[src/rtl/alu_multicycle_scheduler.sv]
// Multi-cycle execute sequencer for the EX stage: issues work to the pipelined
// multiplier or the FP adder, stalls the pipeline while the unit is busy, and
// presents the captured result for exactly one cycle.
module alu_multicycle_scheduler #(
    parameter int unsigned MUL_LAT = 3,
    parameter int unsigned FPU_LAT = 4
) (
    input  logic        clk,
    input  logic        rst,
    input  logic        ex_valid,
    input  logic [5:0]  ALU_operation,
    input  logic [31:0] rs1_data,
    input  logic [31:0] rs2_data,
    input  logic        flush,
    output logic        mul_start,
    output logic [1:0]  mul_func,
    output logic [31:0] mul_a,
    output logic [31:0] mul_b,
    input  logic [31:0] mul_result,
    output logic        fpu_start,
    output logic        fpu_sub,
    output logic [31:0] fpu_a,
    output logic [31:0] fpu_b,
    input  logic [31:0] fpu_result,
    output logic        ex_stall,
    output logic        mc_result_valid,
    output logic [31:0] mc_result,
    output logic        busy
);

    typedef enum logic [1:0] {IDLE, MUL_WAIT, FPU_WAIT, DONE} state_t;

    localparam logic [3:0] MUL_LAT_C = 4'(MUL_LAT);
    localparam logic [3:0] FPU_LAT_C = 4'(FPU_LAT);

    state_t      state_q, state_d;
    logic [3:0]  cnt_q, cnt_d;
    logic        mul_start_q, mul_start_d;
    logic [1:0]  mul_func_q, mul_func_d;
    logic [31:0] mul_a_q, mul_a_d;
    logic [31:0] mul_b_q, mul_b_d;
    logic        fpu_start_q, fpu_start_d;
    logic        fpu_sub_q, fpu_sub_d;
    logic [31:0] fpu_a_q, fpu_a_d;
    logic [31:0] fpu_b_q, fpu_b_d;
    logic [31:0] mc_result_q, mc_result_d;
    logic        mc_result_valid_q, mc_result_valid_d;

    logic is_mul, is_fp, issue_mul, issue_fp;

    // Decode the op class; 6'b11_1111 and everything else outside these is single-cycle.
    always_comb begin
        is_mul    = (ALU_operation[5:4] == 2'b01);
        is_fp     = (ALU_operation[5:1] == 5'b11000);
        issue_mul = ex_valid & is_mul & ~flush;
        issue_fp  = ex_valid & is_fp & ~flush;
    end

    // Next-state logic: issue from IDLE, count down the unit latency, capture, then one DONE cycle.
    always_comb begin
        state_d           = state_q;
        cnt_d             = cnt_q;
        mul_start_d       = 1'b0;
        mul_func_d        = mul_func_q;
        mul_a_d           = mul_a_q;
        mul_b_d           = mul_b_q;
        fpu_start_d       = 1'b0;
        fpu_sub_d         = fpu_sub_q;
        fpu_a_d           = fpu_a_q;
        fpu_b_d           = fpu_b_q;
        mc_result_d       = mc_result_q;
        mc_result_valid_d = 1'b0;
        if (flush) begin
            state_d = IDLE;
            cnt_d   = 4'd0;
        end else begin
            case (state_q)
                IDLE: begin
                    if (issue_mul) begin
                        mul_a_d     = rs1_data;
                        mul_b_d     = rs2_data;
                        mul_func_d  = ALU_operation[1:0];
                        mul_start_d = 1'b1;
                        cnt_d       = MUL_LAT_C;
                        state_d     = MUL_WAIT;
                    end else if (issue_fp) begin
                        fpu_a_d     = rs1_data;
                        fpu_b_d     = rs2_data;
                        fpu_sub_d   = ALU_operation[0];
                        fpu_start_d = 1'b1;
                        cnt_d       = FPU_LAT_C;
                        state_d     = FPU_WAIT;
                    end
                end
                MUL_WAIT: begin
                    if (cnt_q == 4'd0) begin
                        mc_result_d       = mul_result;
                        mc_result_valid_d = 1'b1;
                        state_d           = DONE;
                    end else begin
                        cnt_d = cnt_q - 4'd1;
                    end
                end
                FPU_WAIT: begin
                    if (cnt_q == 4'd0) begin
                        mc_result_d       = fpu_result;
                        mc_result_valid_d = 1'b1;
                        state_d           = DONE;
                    end else begin
                        cnt_d = cnt_q - 4'd1;
                    end
                end
                default: begin
                    state_d = IDLE;
                end
            endcase
        end
    end

    // Stall is combinational so the issuing instruction is held in the very cycle it is decoded.
    always_comb begin
        ex_stall = 1'b0;
        case (state_q)
            IDLE:     ex_stall = ex_valid & (is_mul | is_fp) & ~flush;
            MUL_WAIT: ex_stall = 1'b1;
            FPU_WAIT: ex_stall = 1'b1;
            default:  ex_stall = 1'b0;
        endcase
    end

    // State and datapath registers with synchronous reset.
    always_ff @(posedge clk) begin
        if (rst) begin
            state_q           <= IDLE;
            cnt_q             <= 4'd0;
            mul_start_q       <= 1'b0;
            mul_func_q        <= 2'd0;
            mul_a_q           <= 32'd0;
            mul_b_q           <= 32'd0;
            fpu_start_q       <= 1'b0;
            fpu_sub_q         <= 1'b0;
            fpu_a_q           <= 32'd0;
            fpu_b_q           <= 32'd0;
            mc_result_q       <= 32'd0;
            mc_result_valid_q <= 1'b0;
        end else begin
            state_q           <= state_d;
            cnt_q             <= cnt_d;
            mul_start_q       <= mul_start_d;
            mul_func_q        <= mul_func_d;
            mul_a_q           <= mul_a_d;
            mul_b_q           <= mul_b_d;
            fpu_start_q       <= fpu_start_d;
            fpu_sub_q         <= fpu_sub_d;
            fpu_a_q           <= fpu_a_d;
            fpu_b_q           <= fpu_b_d;
            mc_result_q       <= mc_result_d;
            mc_result_valid_q <= mc_result_valid_d;
        end
    end

    assign mul_start       = mul_start_q;
    assign mul_func        = mul_func_q;
    assign mul_a           = mul_a_q;
    assign mul_b           = mul_b_q;
    assign fpu_start       = fpu_start_q;
    assign fpu_sub         = fpu_sub_q;
    assign fpu_a           = fpu_a_q;
    assign fpu_b           = fpu_b_q;
    assign mc_result       = mc_result_q;
    assign mc_result_valid = mc_result_valid_q;
    assign busy            = (state_q != IDLE);

endmodule

[config.mk]
export PLATFORM = asap7
export DESIGN_NAME = alu_multicycle_scheduler
export DESIGN_NICKNAME = d
export VERILOG_FILES = /design/src/rtl/alu_multicycle_scheduler.sv
export SDC_FILE = /design/constraint.sdc
export NUM_CORES = 1
export LEC_CHECK = 0
export BUFFER_PORTS_ARGS = -buffer_cell BUFx2_ASAP7_75t_R
export CAP_MARGIN = 25
export CORE_ASPECT_RATIO = 1.2
export CORE_MARGIN = 1
export CORE_UTILIZATION = 55
export CORNER = TC
export CTS_CLUSTER_SIZE = 40
export DETAILED_ROUTE_END_ITERATION = 16
export PLACE_DENSITY_LB_ADDON = 0.12
export SLEW_MARGIN = 40
export SYNTH_ARGS = -nofsm -noshare
export SYNTH_HDL_FRONTEND = slang
export SYNTH_SLANG_ARGS = --single-unit
[constraint.sdc]
# times in ps, capacitances in fF
create_clock -name clk -period 580 [get_ports clk]
set_clock_uncertainty 5 [all_clocks]
set_input_delay 58 -clock clk [delete_from_list [all_inputs] [get_ports clk]]
set_output_delay 58 -clock clk [all_outputs]
set_load 10 [all_outputs]
==> Yosys cells after proc, flatten, opt, wreduce, memory -nomap -nowiden <==
Index checks and enable logic that the tools add are counted.
{ "word_totals": {"reg_bits": 172, "latchBits": 0, "ramBits": 0, "rom_bits": 0, "inputBits": 138, "out_inout_bits": 168, "n_memories": 0} }
{ "classes": {"n_addsub": 1, "mul": 0, "div": 0, "n_lt_le_gt_ge": 0, "eq_ne": 9, "shifts": 0, "mux": 15, "bitwise": 11, "n_reduce_logical": 15} }
{ "ops": {"columns": ["operator", "n"], "rows": [
  ["two-way mux 32 bit", 2],
  ["one-hot mux 32 bit (2 select lines)", 1],
  ["two-way mux 4 bit", 3],
  ["one-hot mux 4 bit (2 select lines)", 1],
  ["AND reduction 4 bit", 2],
  ["bitwise AND 1 bit", 6],
  ["two-way mux 2 bit", 3],
  ["!= test 2 bit (second input constant)", 3],
  ["AND reduction 3 bit", 2],
  ["nonzero test 2 bit", 3],
  ["OR reduction 3 bit", 2],
  ["== test 5 bit (second input constant)", 1],
  ["== test 2 x 1 -> 1 bit (second input constant)", 2],
  ["zero test 4 bit", 1],
  ["NOT 1 bit", 4],
  ["one-hot mux 2 bit (2 select lines)", 1],
  ["OR reduction 2 bit", 2],
  ["OR reduction 4 bit", 1],
  ["subtractor 4 x 1 -> 4 bit (second input constant)", 1],
  ["two-way mux 1 bit", 3],
  ["!= test 3 bit (second input constant)", 1],
  ["== test 2 bit (second input constant)", 1],
  ["zero test 2 bit", 1],
  ["!= test 2 x 1 -> 1 bit (second input constant)", 1],
  ["3 further kinds", 3]
]} }

==> Depth between registers and ports, before layout <==
Gate-level depths: netlist (run 1).
{ "depth": {"ltp_word": 6, "ltp_mapped": 7, "depth_no_buf": 5} }

==> Least setup slack after synthesis (run 1) <==
Ideal clock, no wire load.
{ "synth_path": {"path_type": "reg-to-reg", "from": "register state_q[1]", "to": "register fpu_a_q[0] (netlist: fpu_a[0])", "setup_time_ps": 20.5, "arrival_time_ps": 269.9, "setup_slack_ps": 284.7, "path_stages_with_launch": 8, "n_path_buf": 2, "period_less_slack_ps": 295.3, "cell_sequence": "DFFHQNx1 AND2x4 INVx3 OR3x1 NOR2x1 BUFx2 BUFx2 OA211x2"} }
{ "synth_via": {"elab_chain_cells": 2} }
{ "synth_rtl": {"columns": ["element", "line_no", "source"], "rows": [
  ["start: declaration", "36", "state_t state_q, state_d;"],
  ["start signal: assignment", "147", "state_q <= state_d;"],
  ["zero test 2 bit", "77", "case (state_q)"],
  ["AND reduction 4 bit (no source line)", null, null],
  ["end signal: assignment", "155", "fpu_a_q <= fpu_a_d;"],
  ["end: declaration", "44", "logic [31:0] fpu_a_q, fpu_a_d;"]
]} }
No other way between the ends.
A chain may end at the register's enable or synchronous reset.

==> Worst setup path after layout (run 1) <==
{ "layout_path": {"from": "register state_q[1]", "to": "register mul_b_q[1] (netlist: mul_b[1])"} }
{ "layout_via": {"elab_chain_cells": 2} }
{ "layout_rtl": {"columns": ["element", "line_no", "source"], "rows": [
  ["zero test 2 bit", "77", null],
  ["AND reduction 3 bit (no source line)", null, null],
  ["end signal: assignment", "152", "mul_b_q <= mul_b_d;"],
  ["end: declaration", "41", "logic [31:0] mul_b_q, mul_b_d;"]
]} }
No other way between the ends.

==> results of run 1 <==
-- path summary, 6_finish.rpt --
path | start | end | cells past startpoint
max | state_q[1] | mul_b[1] | 6
max reg2reg | state_q[1] | mul_b[1] | 6
min | ALU_operation[1] | mul_func[1] | 2
min reg2reg | cnt_q[3] | cnt_q[3] | 1
-- synth_stat cells, drive strengths merged --
library cell  instances
XOR2                  1
NOR2                  8
AOI21                 1
OA211               164
NAND3                 1
OR4                   4
DFFHQN              172
AOI221                1
AND3                 34
INV                 174
OA31                  2
AO32                  1
OR2                  67
NAND2                35
AND5                  1
AND4                  1
OR3                  69
AND2                  8
BUF                  68
AO21                 35
AOI211                1
-- layer usage --
metal	part of all wire	GRT usage	up-vias	wire [µm]
M7	0	0	-	0
M5	0.052	0.0460	0	134
M1	-	-	3348	-
M4	0.14	0.0543	177	356
M2	0.35	0.260	4373	902
M3	0.45	0.229	649	1160
M6	0	0	0	0
-- logic make-up after synthesis --
kind of cell,count (synthesis),share of synthesized area
AO/OA/AOI/OAI,205,0.218
XOR/XNOR,1,0.00150
buffers and inverters,242,0.122
flip-flops,172,0.470
AND/OR/NAND/NOR,228,0.189
-- final cells by class --
cell class,instances,area [µm²],area share
well taps,112,3.27,0.0243
multi-input cells,434,43.6,0.324
flip-flops and latches,172,50.2,0.373
inverters,174,7.68,0.0572
clock buffers,20,4.21,0.0313
clock inverters,10,1.17,0.00868
repair buffers,321,24.4,0.181
-- cell usage in the layout, fill, tap and decap left out, types with 2 or more instances in the layout --
cell type	instances
BUFx2	305
INVx1	172
DFFHQNx1	172
OA211x2	164
OR3x1	69
OR2x2	67
NAND2x1	35
AO21x1	35
AND3x1	34
BUFx10	18
BUFx3	9
NOR2x1	8
AND2x2	7
INVx3	5
OR4x1	4
BUFx6f	4
INVx6	3
OA31x2	2
INVx5	2
BUFx16f	2
-- power by group through the flow --
stage | sequential, mW | clock (mW) | combinational, mW
after floorplan | 0.379 | 0 | 0.0696
after detailed placement | 0.379 | 0 | 0.101
after global placement | 0.379 | 0 | 0.0993
after global routing | 0.367 | 0.311 | 0.105
final | 0.367 | 0.299 | 0.101
after CTS | 0.368 | 0.301 | 0.101
-- sequential cells by signal, indices dropped and copies added, names as in the netlist --
signal / flops
mul_func: 2
fpu_sub: 1
cnt_q: 4
fpu_a: 32
fpu_start: 1
fpu_b: 32
mul_start: 1
mc_result_valid: 1
mul_b: 32
mul_a: 32
mc_result: 32
state_q: 2
-- stage by stage --
stage / hold WS, ps / std cells
global route: 1.08 / 1243
global placement: 48.1 / 1206
detailed placement: 48.5 / 1211
floorplan: 46.0 / 848
finish: 6.73 / 1243
CTS: 3.91 / 1241
-- critical path, cell delays in order, from the launching register on --
cell and delay, ps:
DFFHQNx1 73, AND2x4 31, INVx3 12, OR4x1 89, BUFx3 77, OR2x2 41, OA211x2 35
==> reports/metrics.yaml, run 1 <==
switching_share: 0.265
drc: 0
routed_wl_mm: 2.55
p_comb_frac: 0.132
design_area_um2: 134
synthTopCellsByArea: "DFFHQNx1 (47%), OA211x2 (18%), INVx1 (7.1%)"
tns_ps: 0
rows: 56
power_density_mw_per_mm2: 5710
h-tree-depth: 4
synthCells: 848
dp_hpwl_mm: 1.79
drtIter0Drc: 272
die_h_um: 17.3
start_kind: "register"
core_um2: 192
status: "complete, no violations"
synth_area_um2: 107
gp_congestion: 0.580
grt_pass1_wl_mm: 3.92
path_class: "reg -> reg"
fill_cells: 1061
yosysUniqueCellTypes: 25
rrSetupSlack_ps: 193
power.share.clock: 0.389
ant_nets: 0
arrival_ps: 458
ys_ff_latch: 172
setup_ws_ps: 193
relSlewSlack: 0.415
hold_viol_final: 0
seqPwrFrac: 0.478
ir_drop_mv: 2.34
dr.pass1.iters: 4
period_needed_ps: 387
finalPower_mw: 0.767
ys_warn_count: 1
fin_crit_sh: 0.667
num_antenna_cells: 0
synthesis.nets: 986
place_area_um2: 129
p_int_mw: 0.564
io_buffers: 305
clock_latency_ps: 83
tightest_slew_ps: 187
p_sw_mw: 0.203
required_ps: 651
synth_top_cell_area_share: 0.470
rsz0062_at_grt: "no"
viasPerCell: 6.88
synthToLayoutAreaGrowth_pct: 25.9
end_kind: "register"
dpl_worst_slack_ps: 204
synth_largest_area_cell: "DFFHQNx1"
grt_pass1_vias: 7920
overflow: 0
cts_resized: 0
io_pins: 306
drive_gt1_frac: 0.526
maxCapViolations: 0
wl_per_cell_um: 2.05
fmaxAchievable_ghz: 2.58
die-area_um2: 254
grt_max_degree: 66
finish.net_count: 1258
clkTransAtPathRegs_ps: 16
power_leakage_nw: 140
vias: 8547
fin_util: 0.701
die_w_um: 14.7
initial_core_util: 0.556
hp-class: "in -> reg"
path_max_fanout: 46
hold_buffers: 0
drv_slew: 0
cts_tree: "built"
postCtsSetupBuffers: 0
syn_area_per_cell_um2: 0.126
grt_use_total: 0.119
seq_area_frac_synth: 0.470
numCtsBuffers: 17
clockBufferDepth: 2
setup_viol: 0
clkSinkCount: 172
clock-root-buffer: "BUFx4"
No activity file was read; power rests on OpenSTA's default activity.
==> inputs of run 2 (changes only) <==
Settings changed: ABC_AREA set to 1, CORE_UTILIZATION 55 to 47.
Clock period 580 ps to 349 ps, I/O delays scaled along.
==> run 2 against run 1 <==
Net effect:
- worst hold slack worse by 1.9 ps
- non-clock buffer count up 289
- via count rose by 16%
- total power grew 92%
- wire length increased by 6.3%
- cell area rose by 25%
- count of clock-buffer cells in the layout rose by 7
- setup slack got worse by 180 ps
- synthesized cell count up 14%
- largest cell class is now multi-input combinational cells
==> reports/metrics.yaml, run 2 <==
p_comb_frac: 0.192
synth-simple-area-share: 0.105
seq_area_frac_synth: 0.420
synthArstFlopShare: 0
core_um2: 250
hp-class: "in -> reg"
clkSinkCount: 172
clock_latency_ps: 84
p_int_mw: 1.08
synth_area_um2: 119
drtIter0Drc: 147
power.share.clock: 0.388
ir_drop_mv: 3.41
finalPower_mw: 1.47
drv_slew: 0
routed_wl_mm: 2.71
power_density_mw_per_mm2: 8740
synth_top_cell_area_share: 0.420
viasPerCell: 5.93
switching_share: 0.267
grt_pass1_wl_mm: 4.43
fin_util: 0.674
grt_pass1_vias: 9645
start_kind: "register"
wl_per_cell_um: 1.63
fin_crit_sh: 0.956
path_max_fanout: 6
multi_input_area_um2: 53.7
gp_congestion: 0.548
num_antenna_cells: 0
synth_largest_area_cell: "DFFHQNx1"
dr.pass1.iters: 4
ys_warn_count: 1
seqPwrFrac: 0.420
end_kind: "output pin"
clkTransAtPathRegs_ps: 17
maxCapViolations: 0
tns_ps: 0
seq_area_um2: 50.2
initial_core_util: 0.477
synth_comb_area_leader: "compound AO/OA/AOI/OAI gates"
m4_length_um: 303
fill_cells: 1346
tightest_slew_ps: 160
synthesis.nets: 1104
io_buffers: 305
setup_viol: 0
synth_compound_area_frac: 0.342
clockBufferDepth: 2
synthCells: 966
drive_gt1_frac: 0.489
grt_max_degree: 69
period_needed_ps: 334
yosysUniqueCellTypes: 25
required_ps: 309
wl_m3_mm: 1.31
io_pins: 306
place_area_um2: 141
clock-root-buffer: "BUFx4"
setup_ws_ps: 15.3
ant_nets: 0
syn_area_per_cell_um2: 0.124
rsz0062_at_grt: "no"
synth_most_common_cell: "INVx1"
drc: 0
final_common_cell: "BUFx2"
synthToLayoutAreaGrowth_pct: 41.2
relSlewSlack: 0.499
finish.net_count: 1665
drt-m2-wl_um: 968
grt_use_total: 0.103
dp_hpwl_mm: 1.87
die_w_um: 16.5
die-area_um2: 322
synthTopCellsByArea: "DFFHQNx1 (42%), AOI21x1 (17%), OA21x2 (8.5%)"
synth-xor-area-share: 0.00269
status: "complete, no violations"
fmaxAchievable_ghz: 3.00
numCtsBuffers: 17
p_sw_mw: 0.394
h-tree-depth: 4
cts_tree: "built"
arrival_ps: 294
design_area_um2: 169
power_leakage_nw: 167
hold_viol_final: 0
mostFrequentLayoutCells: "BUFx2 (591), INVx1 (208), AOI21x1 (173)"
die_h_um: 19.5
synth_fa_ha_area_frac: 0
ys_ff_latch: 172
synth_ff_type: "DFFHQNx1"
path_class: "reg -> out"
overflow: 0
dpl_worst_slack_ps: 57.0
synthTopCellsByCount: "INVx1 (209), AOI21x1 (173), DFFHQNx1 (172)"
vias: 9880
rows: 64
run 2: changes by cell type after synthesis, sizes merged, moves of 4 or more:
cell,delta
OR3,-68
OAI21,+41
NAND3,+4
OA211,-164
OA21,+99
AND3,-33
OR4,-4
AOI21,+172
AND2,-5
NOR2,+7
INV,+36
OR2,-66
AO21,+31
NAND2,+73
run 2: per-stage QoR:
step	std cells	hold slack [ps]
floorplan	966	39.1
global placement	1348	59.7
detailed placement	1348	59.7
CTS	1645	0.564
global route	1667	0.0792
finish	1667	4.87
run 2: cell families after synthesis:
| family | Yosys count |
|---|---|
| compound gates | 379 |
| buf+inv | 278 |
| flops | 172 |
| simple gates | 135 |
| xor+xnor | 2 |
run 2: metal layers:
layer | GRT usage | share of wire | up-vias
M7 | 0 | 0 | -
M6 | 0 | 0 | 0
M5 | 0.0361 | 0.049 | 0
M4 | 0.0512 | 0.11 | 151
M3 | 0.207 | 0.48 | 560
M2 | 0.209 | 0.36 | 5030
M1 | - | - | 4139
run 2: final timing paths:
kind,slack (ps),from,end,cells past startpoint
max,15,state_q[0],ex_stall,6
min reg2reg,61,fpu_b[12],fpu_b[12],2
max reg2reg,41,state_q[1],mc_result[8],9
min,5,rst,fpu_b[2],3
run 2: cell type report:
class	count	share of cell area
Sequential cell	172	0.298
Inverter	210	0.0549
Clock buffer	27	0.0343
Timing Repair Buffer	610	0.270
Multi-Input combinational cell	516	0.319
Clock inverter	4	0.00225
Tap cell	128	0.0221
run 2: what timing repair did:
item                                    CTS  global route
pin swaps                                 1             0
endpoints found under the setup margin    1             1
setup buffers                             3             0
gates resized for setup                   1             1
endpoints found under the hold margin   164            25
hold buffers                            263            22
run 2: power groups by stage:
stage,clock network (mW),registers [mW],logic (mW)
6_report,0.572,0.619,0.283
5_1_grt,0.594,0.618,0.294
4_1_cts,0.577,0.619,0.278
3_5_place_dp,0,0.639,0.225
3_3_place_gp,0,0.639,0.225
2_1_floorplan,0,0.638,0.170
run 2: critical path: stages, from the launching register on:
cell and delay (ps):
DFFHQNx1 62, NAND2x2 26, INVx5 16, OAI21x1 20
NOR2x2 32, NOR2x1 18, BUFx3 33
==> inputs of run 3 (changes only) <==
Settings changed: ABC_AREA 1 to not set, CORE_UTILIZATION 47 to 46.
Clock period 349 ps to 270 ps, I/O delays scaled along.
==> run 3 against run 2 <==
Net effect:
- the flow now finishes with violations (negative setup slack)
- critical path depth increased by 1
- wire length is 4.5% higher
- non-clock buffer count shrank 124
- sequential power increased by 27%
- combinational power fell by 6%
==> reports/metrics.yaml, run 3 (same netlist as run 1, synthesis figures left out) <==
synthToLayoutAreaGrowth_pct: 39.5
path_max_fanout: 35
drc: 0
finalPower_mw: 1.69
period_needed_ps: 283
arrival_ps: 355
grt_pass1_vias: 8748
die_h_um: 18.7
final_common_cell: "BUFx2"
grt_pass1_wl_mm: 4.27
fin_crit_sh: 1.05
num_antenna_cells: 0
clockBufferDepth: 2
hp-class: "in -> reg"
crit_chain: "AND2x4 -> BUFx6f -> INVx6 -> OR3x2 -> BUFx6f -> OR3x1 -> OA211x2"
status: "complete, but fails checks"
overflow: 0
clock-root-buffer: "BUFx4"
clkTransAtPathRegs_ps: 19
viasPerCell: 6.56
rsz0062_at_grt: "yes"
start_kind: "register"
path_class: "reg -> reg"
drtIter0Drc: 212
dr.pass1.iters: 4
end_kind: "register"
required_ps: 342
cts_tree: "built"
grt_max_degree: 51
fmaxAchievable_ghz: 3.53
design_area_um2: 149
fin_util: 0.652
crit_path_top_delay_cell: "DFFHQNx1"
io_buffers: 305
routed_wl_mm: 2.84
ant_nets: 0
io_pins: 306
wl_per_cell_um: 2.00
hold_viol_final: 0
dpl_worst_slack_ps: 0.724
rows: 61
clock_latency_ps: 84
vias: 9304
initial_core_util: 0.467
h-tree-depth: 4
clkSinkCount: 172
violations: "negative setup slack"
place_area_um2: 130
finish.net_count: 1423
layoutNonFillerInstCount: 1418
mostFrequentLayoutCells: "BUFx2 (452), INVx1 (172), DFFHQNx1 (172)"
maxCapViolations: 0
relSlewSlack: 0.746
drv_slew: 0
dp_hpwl_mm: 1.91
numPlacedInstances: 1233
fill_cells: 1236
power_leakage_nw: 158
cpMostUsedCell: "BUFx6f"
numCtsBuffers: 17
grt_use_total: 0.112
tightest_slew_ps: 81.4
drive_gt1_frac: 0.588
setup_viol: 83
setup_ws_ps: -13.5
power_density_mw_per_mm2: 11400
gp_congestion: 0.561
ir_drop_mv: 5.55
die-area_um2: 297
die_w_um: 15.9
core_um2: 229
cp_slowest_stage_delay_ps: 60
## run 3: cell types whose count changed in the layout (fill, tap and decap cells not counted), sizes merged, moves of 31 or more
| cell | change |
|---|---|
| OA211 | +164 |
| AO21 | -31 |
| AOI21 | -172 |
| OR2 | +66 |
| AND3 | +33 |
| NAND2 | -73 |
| INV | -32 |
| BUF | -133 |
| OA21 | -99 |
| OR3 | +68 |
| OAI21 | -41 |
## run 3: final cells by class
class / instances / area [µm²] / share of cell area
Sequential cell: 172 / 50.2 / 0.337
Multi-Input combinational cell: 434 / 43.7 / 0.294
Timing Repair Buffer: 486 / 37.9 / 0.254
Inverter: 174 / 7.71 / 0.0518
Clock buffer: 18 / 3.81 / 0.0255
Tap cell: 122 / 3.56 / 0.0239
Clock inverter: 12 / 2.10 / 0.0141
## run 3: stage by stage
stage	TNS, ps	hold slack [ps]
after floorplan	-484	40.1
after global placement	0	48.2
after detailed placement	0	49.0
after CTS	-13.1	0.00948
after global routing	-1152	-0.0200
final	-498	2.92
## run 3: path summary, 6_finish.rpt
path | start | endpoint | slack [ps] | cells past startpoint
min | rs2_data[27] | fpu_b[27] | 3 | 4
max reg2reg | state_q[0] | fpu_a[9] | -13 | 7
max | state_q[0] | fpu_a[9] | -13 | 7
min reg2reg | cnt_q[2] | cnt_q[2] | 63 | 1
## run 3: critical path, delay by kind of cell (launching register included)
kind / cells / cell delay [ps]
AND/OR/NAND/NOR: 3 / 104
buffers and inverters: 3 / 57
flip-flops: 1 / 60
AO/OA/AOI/OAI: 1 / 35
## run 3: timing repair
item	CTS	global route
gates cloned	0	3
hold buffers	128	21
setup buffers	1	2
hold endpoints to repair	171	21
resized for setup	6	22
endpoints found under the setup margin	2	50
pin swaps	1	58
## run 3: power breakdown
group          total (mW)  internal [mW]  switching (mW)
Combinational       0.265          0.117           0.147
Clock               0.640          0.324           0.316
Sequential          0.788          0.780         0.00706
Total                1.69           1.22           0.470
## run 3: metal layers
layer | vias up | global-route usage | wire length (µm) | part of all wire
M4 | 182 | 0.0503 | 319 | 0.11
M5 | 0 | 0.0414 | 163 | 0.057
M2 | 4810 | 0.227 | 993 | 0.35
M1 | 3677 | - | - | -
M7 | - | 0 | 0 | 0
M6 | 0 | 0 | 0 | 0
M3 | 635 | 0.228 | 1360 | 0.48
